$ cat src/rtl/seq_detect_ctrl.sv
// Runtime-configurable serial pattern detector with match counting and a threshold interrupt.
// Latency: out is combinational on the current valid bit; match_count/irq/busy/cfg_err are registered and update one edge later.
// Backpressure: none, one bit consumed per in_valid cycle in RUN; bits are ignored in IDLE and DONE.
module seq_detect_ctrl #(
    parameter int PAT_MAX = 8,
    parameter int CNT_W   = 8,
    parameter int LEN_W   = $clog2(PAT_MAX) + 1
) (
    input  logic               clk,
    input  logic               rst,
    input  logic               cfg_wr,
    input  logic [PAT_MAX-1:0] cfg_pattern,
    input  logic [LEN_W-1:0]   cfg_len,
    input  logic               cfg_overlap,
    input  logic [CNT_W-1:0]   cfg_thresh,
    input  logic               start,
    input  logic               stop,
    input  logic               in_valid,
    input  logic               in_seq,
    output logic               out,
    output logic [CNT_W-1:0]   match_count,
    output logic               irq,
    output logic               busy,
    output logic               cfg_err
);

    typedef enum logic [1:0] {IDLE, RUN, DONE} state_t;

    state_t               state;
    logic [PAT_MAX-1:0]   pattern_q;
    logic [LEN_W-1:0]     len_q;
    logic                 overlap_q;
    logic [CNT_W-1:0]     thresh_q;
    // Only the len-1 most recent bits are ever compared (the newest comes
    // straight from in_seq), so PAT_MAX-1 stored bits cover the longest pattern.
    logic [PAT_MAX-2:0]   hist;
    logic [LEN_W-1:0]     fill;

    logic [PAT_MAX-1:0]   window;
    logic [PAT_MAX-1:0]   len_mask;
    logic                 fill_ok;
    logic                 cfg_ok;
    logic                 count_sat;
    logic [CNT_W-1:0]     count_next;
    logic                 hit_thresh;
    logic [LEN_W-1:0]     fill_next;

    // Mask of the active pattern bits [len-1:0]
    always_comb begin
        len_mask = '0;
        for (int i = 0; i < PAT_MAX; i++) begin
            len_mask[i] = (LEN_W'(i) < len_q);
        end
    end

    // Mealy match, counter saturation and next-fill decisions
    always_comb begin
        window     = {hist, in_seq};
        fill_ok    = (fill >= (len_q - LEN_W'(1)));
        out        = (state == RUN) && in_valid && fill_ok &&
                     (((window ^ pattern_q) & len_mask) == '0);
        cfg_ok     = (state == IDLE) && (cfg_len >= LEN_W'(2)) &&
                     (cfg_len <= LEN_W'(PAT_MAX));
        count_sat  = (thresh_q != '0) ? (match_count >= thresh_q) : (&match_count);
        count_next = match_count + CNT_W'(1);
        hit_thresh = (thresh_q != '0) && !count_sat && (count_next == thresh_q);
        if (out && !overlap_q) begin
            // Non-overlapping: a match consumes its bits, so restart the fill.
            fill_next = '0;
        end else if (fill == LEN_W'(PAT_MAX)) begin
            fill_next = fill;
        end else begin
            fill_next = fill + LEN_W'(1);
        end
    end

    // Control FSM, config registers and detection state with registered outputs
    always_ff @(posedge clk or posedge rst) begin
        if (rst) begin
            state       <= IDLE;
            pattern_q   <= PAT_MAX'(5'b10110);
            len_q       <= LEN_W'(5);
            overlap_q   <= 1'b1;
            thresh_q    <= '0;
            hist        <= '0;
            fill        <= '0;
            match_count <= '0;
            irq         <= 1'b0;
            busy        <= 1'b0;
            cfg_err     <= 1'b0;
        end else begin
            cfg_err <= cfg_wr && !cfg_ok;
            if (cfg_wr && cfg_ok) begin
                pattern_q <= cfg_pattern;
                len_q     <= cfg_len;
                overlap_q <= cfg_overlap;
                thresh_q  <= cfg_thresh;
            end

            case (state)
                IDLE: begin
                    if (start && !stop) begin
                        state       <= RUN;
                        busy        <= 1'b1;
                        hist        <= '0;
                        fill        <= '0;
                        match_count <= '0;
                    end
                end
                RUN: begin
                    if (stop) begin
                        state <= IDLE;
                        busy  <= 1'b0;
                    end else if (start) begin
                        hist        <= '0;
                        fill        <= '0;
                        match_count <= '0;
                    end else if (in_valid) begin
                        hist <= window[PAT_MAX-2:0];
                        fill <= fill_next;
                        if (out && !count_sat) begin
                            match_count <= count_next;
                        end
                        if (out && hit_thresh) begin
                            state <= DONE;
                            irq   <= 1'b1;
                        end
                    end
                end
                DONE: begin
                    if (stop) begin
                        state <= IDLE;
                        irq   <= 1'b0;
                        busy  <= 1'b0;
                    end else if (start) begin
                        state       <= RUN;
                        irq         <= 1'b0;
                        hist        <= '0;
                        fill        <= '0;
                        match_count <= '0;
                    end
                end
                default: begin
                    state <= IDLE;
                    irq   <= 1'b0;
                    busy  <= 1'b0;
                end
            endcase
        end
    end

endmodule

$ cat config.mk
export PLATFORM = ihp-sg13g2
export DESIGN_NAME = seq_detect_ctrl
export DESIGN_NICKNAME = d
export VERILOG_FILES = /design/src/rtl/seq_detect_ctrl.sv
export SDC_FILE = /design/constraint.sdc
export NUM_CORES = 1
export LEC_CHECK = 0
export BUFFER_PORTS_ARGS = -buffer_cell sg13g2_buf_2
export CAP_MARGIN = 40
export CORE_MARGIN = 22
export CORE_UTILIZATION = 46
export DETAILED_ROUTE_END_ITERATION = 16
export PLACE_DENSITY = 0.78
export SYNTH_ARGS = -nofsm -noshare
export SYNTH_HDL_FRONTEND = slang
export SYNTH_SLANG_ARGS = --single-unit
$ cat constraint.sdc
create_clock -name clk -period 2.9 [get_ports clk]
set_clock_uncertainty 0.05 [all_clocks]
set_input_delay 0.58 -clock clk [delete_from_list [all_inputs] [get_ports clk]]
set_output_delay 0.58 -clock clk [all_outputs]
set_load 0.01 [all_outputs]
==> metrics, run 1 <==
dpl ws between 700 and 800 ps; DR pass1 iterations 4; CTS Root Cell buf_4; Tmin final approximately 2100 ps; most frequent cells after synthesis 45 x dfrbpq_1, 37 x o21ai_1, 22 x inv_1; clock buffer depth 2; DR iter-0 viols 130; Die H between 100 and 150 microns; setup repair after global routing missed its margin false; Setup Fix Bufs, Post-CTS 0; WS Path Type input port to output pin; hold path cells 2; setup violators final 0; Warnings, synthesis 1; IO Pins 40; H-tree depth 3; worst-case reg-to-reg path depth 9; clock tree sinks 45; total power between 1 and 1.5 mW; leakage power around 340 nW; DR vias/cell 6.283; die area ~22000 sq um; worst slew pin tran between 300 and 400 ps; min-delay src pattern_q[2]$_DFFE_PP1P_; MaxCap Viol Count 0; total CTS buffers 9; Hold Path Sink pattern_q[2]$_DFFE_PP1P_; Core Box Area ~10000 sq um; GR Overflow Total 0; Slew headroom 0.8780; footprint of the multi-input gates ~2400 sq um; most numerous cell on the critical path buf_2; Tcrit/Tclk final 0.7408; run status finished clean; CP required between 2000 and 2500 ps; sequential standard cell area 2205 sq um; GRT Overall Usage 0.05872; CP Capture Type output pin; Yosys top cell area share 0.4535; initial antenna violation count 0; Internal 1.157 mW; area grow syn2layout 10.19%; Net Count, Synth 333; antenna viol nets, final 0; DRC Markers 0; HPWL after DPL between 7000 and 8000 microns; CTS tree built; Post-Layout Cell Count between 300 and 400; Clock Latency Late Sink roughly 230 ps; combinational family with the most area after synthesis simple AND/OR/NAND/NOR gates; fmax around 470 MHz; kind of start point of the critical path input port; Netlist cell types 33; first-pass GRT wire length about 14000 microns; via count 2287; die width 146.8 microns; Slowest Stage Delay on Critical Path between 200 and 250 ps; r2r setup slk around 1000 ps; Worst-path clk slew ~40 ps; Comb power frac 0.151; CP max FO 7; dpl cells about 350; area leader, netlist dfrbpq_1; Placed Area about 5200 sq um; nets@finish around 400; setup TNS 0 ps; final WL approximately 9000 microns; design area 5356 sq um; syn avg cell area approximately 16 sq um; xor/xnor share of the synthesized area 0.04181; Sw Share 0.2096; Synth Flop Type dfrbpq_1; drt wl/cell 24.84 microns; I/O Buffers 39; worst path cell trace buf_2, xor2_1, o21ai_1, and3_1, nand4_1, nor3_2, buf_2; Final Wtd Congestion about 0.51; largest net degree at the start of global routing 9; post_cts resized 0; n_taps 0; Post-Synthesis Cells just over 300; WP buf/inv 2; CTS Hold Buffers Added 0; starting density of the core 0.4658; fraction of synthesized area in multiplexers 0.06719; reg2reg start match_count[1]$_DFFE_PP0P_; n_diodes 0; most common cell in the synthesized netlist dfrbpq_1; # rows 27; final slew viol count 0; Sw Pwr just over 300 uW; Reg power frac 0.674; Post-Syn Area 4861 sq um; number of max-fanout violations in the final report 0; vias in the first global route ~2400; power density cells roughly 270 nW/um^2; fill cell count 618; peak supply drop approximately 2.3 mV; endpoints failing hold 0; largest delay contributor family on the critical path simple AND/OR/NAND/NOR gates; synth top area cells dfrbpq_1 45%, o21ai_1 6.9%, mux2_1 6.7%; Reg-to-Reg End match_count[2]$_DFFE_PP0P_; Seq cells post-synth between 40 and 50; simple-gate portion of the synthesized area 0.2314; worst setup margin 751.6 ps; sequential fraction of the synthesis area 0.4535; Hold Path Class register to register; clock power share 0.175; Arr. time, crit path 1520 ps; Compound-Gate Fraction of Synth Area 0.1489; slowest CP cell nor3_2; share of layout cells above drive strength 1 0.1429
layout by cell type, fill, tap and decap left out, drive strengths merged, types with 5 or more instances in the layout:
| cell type | n |
|---|---|
| a21o | 7 |
| dfrbpq | 45 |
| a221oi | 6 |
| o21ai | 37 |
| nor4 | 5 |
| nand3 | 17 |
| nand2 | 21 |
| buf | 69 |
| nand4 | 6 |
| nor2b | 9 |
| mux2 | 18 |
| nand2b | 14 |
| a21oi | 21 |
| xnor2 | 9 |
| nor2 | 14 |
| nor3 | 13 |
| and2 | 6 |
| inv | 25 |
| xor2 | 5 |
cell type report:
type                            count  share of cell area
Timing Repair Buffer               60             0.09451
Clock buffer                        9             0.02439
Clock inverter                      3            0.003049
Multi-Input combinational cell    225              0.4441
Sequential cell                    45              0.4116
Inverter                           22             0.02236
power groups by stage:
stage	clock network [mW]	logic [mW]	registers, mW
2_1_floorplan	0	0.184	0.977
5_1_grt	0.280	0.246	0.995
4_1_cts	0.261	0.222	0.988
3_5_place_dp	0	0.221	0.999
6_report	0.256	0.221	0.987
3_3_place_gp	0	0.212	0.997
worst register-to-register path, delay by kind of cell, from the launching register on:
family	cells	stage delay, ps
buf+inv	1	140
compound gates	4	700
simple gates	4	700
flops	1	180
per-stage QoR:
step	hold WS (ps)	util
floorplan	220.4	-
global placement	238.6	0.4992
global route	276.8	0.5133
detailed placement	244.3	0.4992
finish	254.8	0.5133
CTS	256.9	0.5133
layer usage:
| layer | vias to the layer above | track usage | wire (microns) |
|---|---|---|---|
| Metal4 | 0 | 0 | 283 |
| Metal3 | 45 | 0.08901 | 3760 |
| Metal5 | - | 0 | 0 |
| Metal2 | 1012 | 0.1539 | 4998 |
| Metal1 | 1230 | - | - |
worst max-delay path by stage:
stage / start / endpoint / slack [ps] / cells past startpoint
after floorplan: in_seq / out / 1050 / 5
after global placement: in_seq / out / 780 / 7
after detailed placement: in_seq / out / 750 / 7
after CTS: in_seq / out / 740 / 7
after global routing: len_q[0]$_DFFE_PP1P_ / out / 580 / 6
final: in_seq / out / 750 / 7
registers in the layout, indices dropped and copies added, names as in the netlist:
name / flops
match_count: 8
pattern_q: 8
thresh_q: 8
hist: 7
fill: 4
len_q: 4
state: 2
busy: 1
cfg_err: 1
irq: 1
overlap_q: 1
kinds of logic (layout without fill, tap and decap cells):
kind of cell    Yosys count  count (layout)
compound gates           73              73
xor+xnor                 14              14
buf+inv                  35              94
flops                    45              45
mux                      18              18
simple gates            120             120
Power figures use the tool's default switching activity.
==> inputs of run 2 (changes only) <==
- PLACE_DENSITY: 0.78 -> 0.81
- clock period: 2.9 -> 1.8 ns (I/O delays scaled with it)
==> metrics, run 2 (synthesis results as in run 1) <==
Placed Area 5302 sq um; clock tree sinks 45; vias in the first global route 2440; IO Pins 40; HPWL after DPL approximately 7400 microns; starting density of the core 0.4658; CP Capture Type output pin; # rows 27; largest net degree at the start of global routing 9; WS Path Type register to output pin; fmax roughly 560 MHz; DR iter-0 viols 156; CP max FO 6; initial antenna violation count 0; endpoints failing hold 0; Internal ~1.9 mW; CTS Hold Buffers Added 0; Arr. time, crit path between 1000 and 1500 ps; final WL between 9000 and 10000 microns; I/O Buffers 39; setup TNS 0 ps; die area ~22000 sq um; via count between 2000 and 2500; run status finished clean; Sw Share 0.2176; antenna viol nets, final 0; DRC Markers 0; Hold Path Class input port to register; GR Overflow Total 0; H-tree depth 3; first-pass GRT wire length roughly 15000 microns; share of layout cells above drive strength 1 0.1715; number of max-fanout violations in the final report 0; clock power share 0.175; most common cell after layout, fill and taps aside buf_2; power density cells ~430 nW/um^2; MaxCap Viol Count 0; total CTS buffers 9; n_diodes 0; area grow syn2layout 13.96%; DR pass1 iterations 4; CTS tree built; Reg power frac 0.661; Final Wtd Congestion 0.5182; drt wl/cell roughly 25 microns; worst slew pin tran approximately 270 ps; leakage power between 300 and 400 nW; most frequent cells in the layout 43 x buf_2, 42 x dfrbpq_1, 37 x o21ai_1; Die H about 150 microns; CTS Root Cell buf_4; Comb power frac 0.164; setup repair after global routing missed its margin true; design area 5539 sq um; kind of start point of the critical path register; GRT Overall Usage 0.06059; peak supply drop approximately 3.7 mV; CP required 1390 ps; Slew headroom 0.8937; top flop regs match_count (8), pattern_q (8), thresh_q (8); n_taps 0; nets@finish 406; Tcrit/Tclk final 0.9862; Clock Latency Late Sink ~230 ps; Tmin final around 1800 ps; Sw Pwr 523.3 uW; Core Box Area roughly 10000 sq um; DR vias/cell around 6.3; Worst-path clk slew around 50 ps; setup violators final 0; die width approximately 150 microns; clock buffer depth 2; final slew viol count 0
run 2: cell count changes in the layout (fill, tap and decap cells not counted):
cell,change
buf_1,+8
buf_2,+4
dfrbpq_1,-3
dfrbpq_2,+3
buf_8,+2
a21oi_1,-1
a21oi_2,+1
buf_4,+1
nand2b_1,-1
nand2b_2,+1
nor4_1,-1
nor4_2,+1
run 2: cell type report:
cell class / instances / area (sq um)
Clock buffer: 9 / 130.6
Sequential cell: 45 / 2210
Fill cell: 615 / 4895
Inverter: 22 / 119.8
Clock inverter: 3 / 16.33
Multi-Input combinational cell: 225 / 2400
Timing Repair Buffer: 75 / 662.3
run 2: worst max-delay path, stage by stage (launching register included):
cell and delay, ps:
dfrbpq_2 210, nand3b_1 150, o21ai_1 120, and3_1 140, nand4_1 90, buf_2 110, nor3_2 100, buf_2 130
buf_8 80
run 2: repair_timing:
item / in CTS / in global routing
setup endpoints to repair: 1 / 8
setup buffers: 2 / 3
pin swaps: 3 / 6
resized for setup: 3 / 6
run 2: power groups by stage:
stage	sequential, mW	combinational, mW	clock, mW
2_1_floorplan	1.57	0.296	0
3_3_place_gp	1.60	0.368	0
3_5_place_dp	1.60	0.382	0
4_1_cts	1.59	0.387	0.428
5_1_grt	1.60	0.434	0.463
6_report	1.59	0.394	0.421
run 2: worst paths after layout:
check                                                   to                  startpoint  cells after the start  slack, ps
worst max-delay path                                   out        len_q[1]$_DFFE_PP0P_                      8         20
worst min-delay path                  state[0]$_DFFE_PP0P_                        stop                      2        210
worst max register to register  match_count[3]$_DFFE_PP0P_  match_count[3]$_DFFE_PP0P_                      9        100
worst min register to register    pattern_q[1]$_DFFE_PP1P_    pattern_q[1]$_DFFE_PP1P_                      2        250
max in group asynchronous              hist[2]$_DFFE_PP0P_                         rst                      4        860
min in group asynchronous                cfg_err$_DFF_PP0_                         rst                      2        440
run 2: metal layers:
layer / track usage / vias up / part of all wire / wire length [microns]
Metal4: 0.0008673 / 2 / 0.019 / 178
Metal1: - / 1253 / - / -
Metal5: 0 / - / 0.0011 / 11
Metal2: 0.1524 / 1074 / 0.55 / 5273
Metal3: 0.09602 / 45 / 0.43 / 4155
run 2: metrics by stage:
step	cells	util	hold slack, ps	setup WS (ps)	total power [mW]
after floorplan	305	-	220.4	236.8	1.870
after global routing	379	0.5309	195.6	-92.29	2.498
after detailed placement	362	0.5081	245.3	-16.80	1.985
after CTS	376	0.5243	209.6	5.659	2.402
final	379	0.5309	214.8	24.89	2.405
after global placement	362	0.5081	234.7	83.10	1.967
==> inputs of run 3 (changes only) <==
- CORE_UTILIZATION: 46 -> 52
- PLACE_DENSITY: 0.81 -> 0.88
==> metrics, run 3 (synthesis results as in run 1) <==
run status finished clean; number of max-fanout violations in the final report 0; share of layout cells above drive strength 1 0.1719; CTS Root Cell buf_4; largest net degree at the start of global routing 9; top flop regs match_count (8), pattern_q (8), thresh_q (8); CTS Hold Buffers Added 0; drt wl/cell 25.17 microns; die area between 15000 and 20000 sq um; most common cell after layout, fill and taps aside buf_2; endpoints failing hold 0; Sw Share 0.2188; Clock Latency Late Sink between 200 and 250 ps; dpl cells around 370; Final Wtd Congestion roughly 0.51; DR vias/cell 6.398; clock buffer depth 2; vias in the first global route 2383; first-pass GRT wire length roughly 15000 microns; CP required ~1400 ps; peak supply drop ~4.2 mV; worst slew pin tran 342.9 ps; DR iter-0 viols roughly 210; worst path cell trace nand2b_2, o21ai_1, and3_1, nand4_1, buf_2, nor3_2, buf_2; nets@finish ~400; CP max FO 7; DR pass1 iterations 4; I/O Buffers 39; power density cells ~430 nW/um^2; Tcrit/Tclk final 0.9520; setup repair after global routing missed its margin true; most numerous cell on the critical path buf_2; antenna viol nets, final 0; Die H around 140 microns; initial antenna violation count 0; # rows 25; clock tree sinks 45; Sw Pwr approximately 530 uW; footprint of the multi-input gates ~2400 sq um; CTS tree built; DRC Markers 0; Slowest Stage Delay on Critical Path ~220 ps; HPWL after DPL approximately 7600 microns; H-tree depth 3; starting density of the core 0.5331; worst setup margin about 86 ps; dpl ws between 10 and 15 ps; clock power share 0.174; WS Path Type register to output pin; CP Capture Type output pin; Reg power frac 0.657; Slew headroom 0.8632; GR Overflow Total 0; Worst-path clk slew approximately 40 ps; Arr. time, crit path 1300 ps; Internal 1.886 mW; kind of start point of the critical path register; MaxCap Viol Count 0; Post-Layout Cell Count about 380; fmax between 500 and 600 MHz; total CTS buffers 9; setup violators final 0; GRT Overall Usage 0.06661; total power approximately 2.4 mW; n_diodes 0; most frequent cells in the layout 43 x buf_2, 42 x dfrbpq_1, 37 x o21ai_1; sequential standard cell area 2210 sq um; WP buf/inv 2; Comb power frac 0.168; final WL between 9000 and 10000 microns; leakage power 251.8 nW; die width 140.7 microns; via count ~2500; post-layout util 0.6107; fill cell count roughly 470; final slew viol count 0; largest delay contributor family on the critical path simple AND/OR/NAND/NOR gates; n_taps 0; Hold Path Class input port to register; Tmin final 1714 ps; Core Box Area around 9100 sq um; IO Pins 40; area grow syn2layout 14.56%; slowest CP cell dfrbpq_2
==> run 3: changes by cell type in the layout (fill, tap and decap cells not counted), sizes merged <==
cell	previous run	this run
buf	84	89
==> run 3: repair_timing <==
action                                  in CTS  in global routing
pin swaps                                    2                  3
gates resized for setup                      0                 10
endpoints found under the hold margin        0                  0
setup buffers                                2                  4
endpoints found under the setup margin       1                 13
==> run 3: power by group through the flow <==
stage	Sequential, mW	Combinational [mW]	Clock (mW)
after CTS	1.58	0.390	0.429
after global placement	1.59	0.367	0
final	1.59	0.406	0.421
after detailed placement	1.60	0.387	0
after global routing	1.60	0.445	0.458
after floorplan	1.57	0.296	0
==> run 3: metrics by stage <==
| step | hold slack (ps) | area (sq um) | setup TNS, ps |
|---|---|---|---|
| after global routing | 188.4 | 5568 | -17.73 |
| after floorplan | 220.4 | 4861 | 0 |
| after CTS | 197.2 | 5476 | 0 |
| final | 208.0 | 5568 | 0 |
| after global placement | 233.1 | 5314 | 0 |
| after detailed placement | 236.7 | 5314 | 0 |
==> run 3: final timing paths <==
kind | slack (ps) | endpoint | startpoint | depth (start not counted)
hold / removal | 210 | pattern_q[1]$_DFFE_PP1P_ | cfg_pattern[1] | 2
setup reg to reg | 100 | match_count[1]$_DFFE_PP0P_ | len_q[3]$_DFFE_PP0P_ | 11
min in group asynchronous | 340 | pattern_q[7]$_DFFE_PP0P_ | rst | 2
max in group asynchronous | 860 | thresh_q[7]$_DFFE_PP0P_ | rst | 4
hold reg to reg | 240 | pattern_q[1]$_DFFE_PP1P_ | pattern_q[1]$_DFFE_PP1P_ | 2
setup / recovery | 90 | out | len_q[3]$_DFFE_PP0P_ | 7
==> run 3: routing by layer <==
metal / wire [microns] / vias to the layer above / track usage
Metal5: 0 / - / 0
Metal4: 525 / 0 / 0.0004769
Metal3: 4010 / 89 / 0.09993
Metal2: 5128 / 1104 / 0.1757
Metal1: - / 1264 / -
==> run 3: area by class of cell <==
class,count,area share
Multi-Input combinational cell,225,0.4330
Timing Repair Buffer,80,0.1222
Clock inverter,3,0.002933
Clock buffer,9,0.02346
Inverter,22,0.02151
Sequential cell,45,0.3969
==> run 3: worst register-to-register path: stages, from the launching register on <==
cell and delay (ps):
dfrbpq_2 220, nand2b_2 130, o21ai_1 110, and3_1 140, nand4_1 110, buf_2 110
buf_1 70, nor4_2 130, buf_2 120, nand4_1 160, or3_1 170, o21ai_1 40
